### config.mk
export PLATFORM = ihp-sg13g2
export DESIGN_NAME = cpu_run_ctrl
export DESIGN_NICKNAME = d
export VERILOG_FILES = /design/src/rtl/cpu_run_ctrl.sv
export SDC_FILE = /design/constraint.sdc
export NUM_CORES = 1
export LEC_CHECK = 0
export CAP_MARGIN = 20
export CORE_MARGIN = 35
export CORE_UTILIZATION = 50
export CTS_CLUSTER_DIAMETER = 50
export DETAILED_ROUTE_END_ITERATION = 8
export DONT_BUFFER_PORTS = 1
export GPL_ROUTABILITY_DRIVEN = 0
export PLACE_DENSITY_LB_ADDON = 0.05
export SYNTH_ARGS = -nofsm -noshare
export SYNTH_HDL_FRONTEND = slang
export SYNTH_SLANG_ARGS = --single-unit
### constraint.sdc
create_clock -name CLK -period 1.4 [get_ports CLK]
set_input_delay 0.07 -clock CLK [delete_from_list [all_inputs] [get_ports CLK]]
set_output_delay 0.07 -clock CLK [all_outputs]
set_load 0.02 [all_outputs]
### src/rtl/cpu_run_ctrl.sv
// cpu_run_ctrl -- load/run/dump sequencer for the pipelined MIPS CPU.
//
// Streams a program into instruction RAM and pads the rest with END_WORD.
// Holds the CPU in reset until start. It then runs the CPU until END_WORD is
// fetched or MAX_CYCLES elapse, and drains the pipeline for DRAIN_CYCLES.
// Finally it dumps DUMP_WORDS words of data RAM and raises done.
//
// Ports
//   CLK, RESET            clock (rising edge), synchronous active-high reset
//   load_valid/data/last  program word stream in
//   load_ready            word accepted on an edge where load_valid && load_ready
//   start                 begin execution (honoured only in READY)
//   imem_we/addr/wdata    instruction RAM write port
//   cpu_rst, cpu_en       CPU reset and advance enable
//   if_valid, if_instr    fetch-stage instruction, watched for END_WORD
//   dmem_re, dmem_addr    data RAM read port (read data one cycle later)
//   dmem_rdata            data RAM read data
//   dump_valid/addr/data  dumped data RAM words
//   cycle_count           RUN cycles elapsed (detect/timeout cycle included)
//   timeout               run was ended by MAX_CYCLES
//   done                  sequence complete; held until RESET
//
// Handshake: load_ready is a registered output. A word transfers on every
// rising edge where load_valid and load_ready are both high. load_valid is
// ignored whenever load_ready is low.
//
// The FSM state is held in the internal signal 'state' for probing.

module cpu_run_ctrl #(
    parameter int          IMEM_DEPTH   = 512,
    parameter int          DUMP_WORDS   = 512,
    parameter logic [31:0] END_WORD     = 32'hFFFFFFFF,
    parameter int          DRAIN_CYCLES = 5,
    parameter int          MAX_CYCLES   = 0,
    localparam int         IA           = $clog2(IMEM_DEPTH),
    localparam int         DA           = $clog2(DUMP_WORDS)
) (
    input  logic          CLK,
    input  logic          RESET,
    input  logic          load_valid,
    input  logic [31:0]   load_data,
    input  logic          load_last,
    output logic          load_ready,
    input  logic          start,
    output logic          imem_we,
    output logic [IA-1:0] imem_addr,
    output logic [31:0]   imem_wdata,
    output logic          cpu_rst,
    output logic          cpu_en,
    input  logic          if_valid,
    input  logic [31:0]   if_instr,
    output logic          dmem_re,
    output logic [DA-1:0] dmem_addr,
    input  logic [31:0]   dmem_rdata,
    output logic          dump_valid,
    output logic [DA-1:0] dump_addr,
    output logic [31:0]   dump_data,
    output logic [31:0]   cycle_count,
    output logic          timeout,
    output logic          done
);

    typedef enum logic [2:0] {
        S_LOAD,
        S_FILL,
        S_READY,
        S_RUN,
        S_DRAIN,
        S_DUMP,
        S_DONE
    } state_t;

    localparam logic [IA-1:0] LAST_IA = IA'(IMEM_DEPTH - 1);
    localparam logic [DA-1:0] LAST_DA = DA'(DUMP_WORDS - 1);

    state_t        state;
    logic [IA-1:0] ptr;        // next instruction RAM address to write
    logic [31:0]   drain_cnt;  // DRAIN cycles already spent, minus one

    logic end_seen;
    logic limit_hit;

    assign end_seen  = if_valid && (if_instr == END_WORD);
    assign limit_hit = (MAX_CYCLES != 0) && ((cycle_count + 32'd1) == 32'(MAX_CYCLES));

    // The data RAM's output register is the register stage for dump_data.
    // Forwarding it keeps the word aligned with dump_valid/dump_addr.
    // Gating keeps it at zero outside a dump beat.
    assign dump_data = dump_valid ? dmem_rdata : 32'd0;

    always_ff @(posedge CLK) begin
        if (RESET) begin
            state       <= S_LOAD;
            ptr         <= '0;
            drain_cnt   <= '0;
            load_ready  <= 1'b0;
            imem_we     <= 1'b0;
            imem_addr   <= '0;
            imem_wdata  <= '0;
            cpu_rst     <= 1'b1;
            cpu_en      <= 1'b0;
            dmem_re     <= 1'b0;
            dmem_addr   <= '0;
            dump_valid  <= 1'b0;
            dump_addr   <= '0;
            cycle_count <= '0;
            timeout     <= 1'b0;
            done        <= 1'b0;
        end else begin
            // Single-cycle strobes.
            imem_we    <= 1'b0;
            dump_valid <= 1'b0;

            case (state)
                S_LOAD: begin
                    load_ready <= 1'b1;
                    if (load_valid && load_ready) begin
                        imem_we    <= 1'b1;
                        imem_addr  <= ptr;
                        imem_wdata <= load_data;
                        ptr        <= ptr + IA'(1);
                        // A full RAM ends loading whether or not load_last is set.
                        if (ptr == LAST_IA) begin
                            load_ready <= 1'b0;
                            state      <= S_READY;
                        end else if (load_last) begin
                            load_ready <= 1'b0;
                            state      <= S_FILL;
                        end
                    end
                end

                S_FILL: begin
                    imem_we    <= 1'b1;
                    imem_addr  <= ptr;
                    imem_wdata <= END_WORD;
                    ptr        <= ptr + IA'(1);
                    if (ptr == LAST_IA) begin
                        state <= S_READY;
                    end
                end

                S_READY: begin
                    if (start) begin
                        cpu_rst <= 1'b0;
                        cpu_en  <= 1'b1;
                        state   <= S_RUN;
                    end
                end

                S_RUN: begin
                    cycle_count <= cycle_count + 32'd1;
                    // End detect takes priority over the cycle limit.
                    if (end_seen || limit_hit) begin
                        if (!end_seen) begin
                            timeout <= 1'b1;
                        end
                        if (DRAIN_CYCLES == 0) begin
                            cpu_en    <= 1'b0;
                            dmem_re   <= 1'b1;
                            dmem_addr <= '0;
                            state     <= S_DUMP;
                        end else begin
                            drain_cnt <= '0;
                            state     <= S_DRAIN;
                        end
                    end
                end

                S_DRAIN: begin
                    if (drain_cnt == 32'(DRAIN_CYCLES - 1)) begin
                        cpu_en    <= 1'b0;
                        dmem_re   <= 1'b1;
                        dmem_addr <= '0;
                        state     <= S_DUMP;
                    end else begin
                        drain_cnt <= drain_cnt + 32'd1;
                    end
                end

                S_DUMP: begin
                    // Each read issued last cycle becomes a dump beat now.
                    dump_valid <= dmem_re;
                    dump_addr  <= dmem_addr;
                    if (dmem_re) begin
                        if (dmem_addr == LAST_DA) begin
                            dmem_re <= 1'b0;
                        end else begin
                            dmem_addr <= dmem_addr + DA'(1);
                        end
                    end else begin
                        // The last beat is on the outputs this cycle.
                        done  <= 1'b1;
                        state <= S_DONE;
                    end
                end

                S_DONE: begin
                    done <= 1'b1;
                end

                default: begin
                    state <= S_LOAD;
                end
            endcase
        end
    end

endmodule
==> results.json, run 1 <==
{
  "crit_type": "flip-flop to flip-flop",
  "r2r_end": "drain_cnt[29]$_SDFFE_PP0P_",
  "path_cells": "buf_8, nand4_1, buf_2, buf_1, nor3_2, and4_1, nand2_2, or4_1, a21oi_1",
  "clockBufferDepth": 3,
  "critPathMaxFanout": 5,
  "dpl.hpwl_um": 28500,
  "required_ps": 1640,
  "layout.nets": 1304,
  "grtUsageTotal": 0.0848,
  "finalSetupViolCount": 11,
  "fp.dieW_um": 234,
  "cts_tree": "built",
  "insertion_delay_ps": 370,
  "core_area_um2": 26000,
  "syn-cell-area_um2": 13400,
  "setup_ws_ps": -82.9,
  "syn-mean-instance-area_um2": 15.9,
  "vias_per_cell": 5.82,
  "reg2reg_from": "drain_cnt[15]$_SDFFE_PP0P_",
  "slew_violations": 0,
  "cp_slowest_stage_delay_ps": 230,
  "nWellTaps": 0,
  "ys_seq_elements": 142,
  "drive_gt1_frac": 0.139,
  "drt-total-wl_um": 37800,
  "drv_fanout": 4,
  "violations": "fanout limit, setup timing",
  "drc": 0,
  "clkSinkCount": 142,
  "multi_input_area_um2": 6070,
  "first_pass_iters": 4,
  "fp.dieH_um": 234,
  "grt_pass1_wl_um": 53000,
  "cts.clk_slew.worst_paths_ps": 30,
  "synth_top_area_cell": "dfrbpq_1",
  "r2r_cells": 9,
  "finalPower_mw": 11.1,
  "grt_max_degree": 123,
  "ys_seq_area_frac": 0.518,
  "finalHoldViolations": 0,
  "hold_class": "primary input to flip-flop",
  "numCtsBuffers": 49,
  "wl_per_cell_um": 31.1,
  "io_pins": 233,
  "wl_metal3_um": 17600,
  "netlist_instances": 846,
  "synth_ff_type": "dfrbpq_1",
  "drtIter0Drc": 364,
  "start_util": 0.517,
  "die-area_um2": 54700,
  "final.period_utilization": 1.06,
  "std_cell_rows": 42,
  "synth_area_leaders": "dfrbpq_1, nor2_1, a21oi_1, nand2_1, nor3_1",
  "port_buffers": 0,
  "antenna_found_initial": 0,
  "cts-root-buf": "buf_8",
  "period_minus_slack_ps": 1480,
  "grt_pass1_vias": 7016,
  "arrival_ps": 1720,
  "ys_types": 35,
  "fillers": 1195,
  "slew_headroom": 0.696,
  "ant_nets": 0,
  "rsz0062_at_grt": "true",
  "vias": 7061,
  "overflow": 0,
  "yosysTopAreaCellShare": 0.518,
  "max_freq_ghz": 0.674,
  "outcome": "finished with violations",
  "metal4_length_um": 638,
  "peakVddDrop_uv": 11100,
  "seq_area_um2": 6970,
  "end_kind": "flip-flop",
  "start_kind": "flip-flop",
  "clock_skew_ps": 6.31,
  "ctsHtreeMaxLevel": 5,
  "power.leakage_nw": 603,
  "cap_viol_max_count": 0,
  "cp-startpoint": "drain_cnt[15]$_SDFFE_PP0P_",
  "drt-metal2-wl_um": 19500,
  "yosysWarningCount": 1,
  "area_growth_pct": 37.2,
  "tightestPinTransition_ps": 762,
  "slowest_stage": "and4_1",
  "power_density_nw_per_um2": 600,
  "place_ws_ps": -194,
  "cp-endpoint": "drain_cnt[29]$_SDFFE_PP0P_",
  "rrSetupSlack_ps": -80,
  "num_antenna_cells": 0
}
==> worst min-delay path by stage <==
stage,from,end,slack [ps],depth (start not counted)
after floorplan,load_data[0],imem_wdata[0]$_SDFFE_PP0P_,190,2
after global placement,RESET,cycle_count[12]$_SDFFE_PP0P_,190,1
after detailed placement,RESET,cycle_count[13]$_SDFFE_PP0P_,190,1
after CTS,RESET,cycle_count[13]$_SDFFE_PP0P_,-200,1
after global routing,load_last,load_ready$_SDFFE_PP0P_,30,4
final,load_last,load_ready$_SDFFE_PP0P_,20,4
==> cells by family (layout without fill, tap and decap cells) <==
family          count (synthesis)  in the layout  synth area share
simple gates                  459            459             0.310
compound gates                126            126            0.0883
other cells                     2            143           0.00108
flops                         142            142             0.518
xor+xnor                       33             33            0.0357
mux                             2              2           0.00270
buf+inv                        82            309            0.0447
==> final cells by class <==
| type | count | area share |
|---|---|---|
| multi-input cells | 620 | 0.329 |
| clock buffers | 49 | 0.0816 |
| flip-flops and latches | 142 | 0.378 |
| inverters | 20 | 0.00601 |
| tie cells | 143 | 0.0563 |
| clock inverters | 14 | 0.00413 |
| repair buffers | 226 | 0.144 |
==> cells in the mapped netlist, drive strengths merged, types with 8 or more instances <==
| library cell | n |
|---|---|
| dfrbpq | 142 |
| nor2 | 126 |
| nand2 | 74 |
| a21oi | 67 |
| buf | 62 |
| nor3 | 50 |
| o21ai | 48 |
| and2 | 46 |
| nand4 | 36 |
| or3 | 31 |
| nand3 | 30 |
| inv | 20 |
| xnor2 | 18 |
| nor4 | 15 |
| xor2 | 15 |
| and4 | 13 |
| and3 | 9 |
| nand2b | 8 |
==> per-stage QoR <==
step            util  hold WS, ps  instance area [um2]  setup TNS [ps]  std cells
3_3_place_gp   0.584          188                15200           -2720       1067
5_1_grt        0.709         27.2                18400           -3840       1214
2_1_floorplan      -          193                14500           -12.2        987
4_1_cts        0.675         -200                17500           -98.2       1180
6_report       0.709         16.4                18400            -256       1214
3_5_place_dp   0.584          191                15200           -5510       1069
==> flip-flops by register name, indices dropped and copies added, names as in the netlist <==
name,cells
dmem_re,1
dmem_addr,9
load_ready,1
imem_addr,9
done,1
state,3
cycle_count,32
dump_valid,1
imem_we,1
dump_addr,9
drain_cnt,32
cpu_rst,1
cpu_en,1
imem_wdata,32
ptr,9
==> layout by cell type (no fill, tap or decap), types with 9 or more instances in the layout <==
cell type and count:
nand3_1 30, and4_1 12, nand2_1 71, dfrbpq_2 10, o21ai_1 48, nor2_1 122
tiehi 142, or3_1 30, nand4_1 36, buf_1 105, dfrbpq_1 132, xnor2_1 18
buf_8 54, a21oi_1 59, and3_1 9, dlygate4sd3_1 51, xor2_1 15, and2_1 41
inv_1 33, buf_16 19, buf_2 43, nor3_1 44
==> worst max-delay path, delay by kind of cell, from the launching register on <==
kind | cells | cell delay [ps]
flip-flops | 1 | 220
AO/OA/AOI/OAI | 1 | 80
AND/OR/NAND/NOR | 5 | 770
buffers and inverters | 3 | 300
==> repair_timing <==
item | in CTS | in global routing
endpoints found under the setup margin | 56 | 106
gates cloned | 0 | 0
hold endpoints to repair | 112 | 100
setup buffers | 11 | 21
pin swaps | 10 | 43
hold buffers | 38 | 14
gates resized for setup | 14 | 91
==> routing by layer <==
metal | part of all wire | vias up | global-route usage
Metal2 | 0.52 | 3311 | 0.203
Metal5 | 0 | - | 0
Metal3 | 0.47 | 138 | 0.142
Metal4 | 0.017 | 0 | 0
Metal1 | - | 3612 | -
==> power breakdown <==
part           switching [mW]  internal [mW]
sequential              0.110           5.62
combinational           0.224          0.167
clock                    1.51           3.41
total                    1.85           9.20
Power figures use the tool's default switching activity.
==> run 2: changes to the inputs <==
--- a/config.mk
+++ b/config.mk
@@ -13,6 +13,8 @@
 export DONT_BUFFER_PORTS = 1
 export GPL_ROUTABILITY_DRIVEN = 0
 export PLACE_DENSITY_LB_ADDON = 0.05
+export RECOVER_POWER = 50
+export SLEW_MARGIN = 20
 export SYNTH_ARGS = -nofsm -noshare
 export SYNTH_HDL_FRONTEND = slang
 export SYNTH_SLANG_ARGS = --single-unit
==> results.json, run 2 (synthesized netlist as in run 1, its figures left out) <==
{
  "insertion_delay_ps": 370,
  "seq_area_um2": 6970,
  "dpl.hpwl_um": 28500,
  "slew_headroom": 0.700,
  "core_area_um2": 26000,
  "cts-root-buf": "buf_8",
  "finalPower_mw": 11.1,
  "finalSetupTns_ps": -277,
  "reg2reg_from": "drain_cnt[15]$_SDFFE_PP0P_",
  "slew_violations": 0,
  "clockBufferDepth": 3,
  "max_freq_ghz": 0.673,
  "grt_pass1_vias": 7016,
  "reg_top3": "cycle_count: 32 flops, drain_cnt: 32 flops, imem_wdata: 32 flops",
  "setup_ws_ps": -85.4,
  "power_density_nw_per_um2": 600,
  "cp-startpoint": "drain_cnt[15]$_SDFFE_PP0P_",
  "clkSinkCount": 142,
  "outcome": "finished with violations",
  "overflow": 0,
  "utilization": 0.709,
  "path_cells": "buf_8, nand4_1, buf_2, buf_1, nor3_2, and4_1, nand2_2, or4_1, a21oi_1",
  "std_cell_rows": 42,
  "cp-endpoint": "drain_cnt[29]$_SDFFE_PP0P_",
  "start_kind": "flip-flop",
  "ctsHtreeMaxLevel": 5,
  "ant_nets": 0,
  "cap_viol_max_count": 0,
  "finalSetupViolCount": 13,
  "fillers": 1198,
  "drtIter0Drc": 353,
  "design_area_um2": 18400,
  "grtUsageTotal": 0.0848,
  "power.leakage_nw": 603,
  "die-area_um2": 54700,
  "worstSetupPathDepth": 9,
  "finalHoldViolations": 0,
  "cp_slowest_stage_delay_ps": 230,
  "fp.dieW_um": 234,
  "slowest_stage": "and4_1",
  "layout_common_cells": "tiehi, dfrbpq_1, nor2_1, buf_1, nand2_1",
  "drt-total-wl_um": 37800,
  "required_ps": 1640,
  "r2r_cells": 9,
  "area_growth_pct": 37.1,
  "fp.dieH_um": 234,
  "mostFrequentLayoutCell": "tiehi",
  "rsz0062_at_grt": "true",
  "peakVddDrop_uv": 11100,
  "num_antenna_cells": 0,
  "path_buf_inv": 3,
  "multi_input_area_um2": 6070,
  "drc": 0,
  "grt_max_degree": 123,
  "cts_tree": "built",
  "nWellTaps": 0,
  "numCtsBuffers": 49,
  "clock_skew_ps": 7.06,
  "cts.clk_slew.worst_paths_ps": 30,
  "wl_per_cell_um": 31.1,
  "r2r_end": "drain_cnt[29]$_SDFFE_PP0P_",
  "crit_type": "flip-flop to flip-flop",
  "placed_area_um2": 15200,
  "cp_top_family": "simple AND/OR/NAND/NOR gates",
  "violations": "fanout limit, setup timing",
  "grt_pass1_wl_um": 53000,
  "end_kind": "flip-flop",
  "vias": 7073,
  "start_util": 0.517,
  "vias_per_cell": 5.83,
  "hold_class": "primary input to flip-flop",
  "period_minus_slack_ps": 1490,
  "rrSetupSlack_ps": -90,
  "drive_gt1_frac": 0.133,
  "drv_fanout": 4,
  "antenna_found_initial": 0,
  "critPathMaxFanout": 5,
  "final.period_utilization": 1.06,
  "place_ws_ps": -194,
  "port_buffers": 0,
  "io_pins": 233,
  "tightestPinTransition_ps": 753,
  "arrival_ps": 1730,
  "layout.nets": 1304,
  "first_pass_iters": 4
}
run 2: cell count changes in the layout (fill, tap and decap cells not counted):
cell,previous run,this run
buf_2,43,37
dfrbpq_2,10,9
dfrbpq_1,132,133
buf_1,105,111
run 2: area by class of cell:
type | instances | area share
flip-flops and latches | 142 | 0.379
multi-input cells | 620 | 0.329
repair buffers | 226 | 0.144
clock buffers | 49 | 0.0817
tie cells | 143 | 0.0563
inverters | 20 | 0.00601
clock inverters | 14 | 0.00414
run 2: through the flow:
stage	hold slack (ps)	std cells
6_report	18.9	1214
5_1_grt	27.2	1214
3_5_place_dp	191	1069
4_1_cts	-200	1180
3_3_place_gp	188	1067
2_1_floorplan	193	987
run 2: power by group:
part | switching [mW] | internal, mW
clock network | 1.52 | 3.42
registers | 0.110 | 5.62
logic | 0.224 | 0.167
run 2: how the worst min path moves through the flow:
stage | start | end | slack, ps | depth (start not counted)
3_3_place_gp | RESET | cycle_count[12]$_SDFFE_PP0P_ | 190 | 1
2_1_floorplan | load_data[0] | imem_wdata[0]$_SDFFE_PP0P_ | 190 | 2
6_report | load_last | load_ready$_SDFFE_PP0P_ | 20 | 4
5_1_grt | load_last | load_ready$_SDFFE_PP0P_ | 30 | 4
3_5_place_dp | RESET | cycle_count[13]$_SDFFE_PP0P_ | 190 | 1
4_1_cts | RESET | cycle_count[13]$_SDFFE_PP0P_ | -200 | 1
run 2: per-layer routing:
layer   global-route usage  wire (um)  up-vias
Metal1                   -          -     3612
Metal2               0.203      19400     3319
Metal3               0.142      17700      142
Metal4                   0        692        0
Metal5                   0          0        -
run 2: what timing repair did:
action,4_1_cts,5_1_grt
endpoints found under the setup margin,56,106
hold buffers,38,14
endpoints found under the hold margin,112,100
gates cloned,0,0
gates resized for setup,14,91
pin swaps,10,43
setup buffers,11,21
run 2: worst min-delay path, stage by stage:
cell and delay (ps):
nand2b_1 50, o21ai_1 80, nand2_1 60, a21oi_1 70
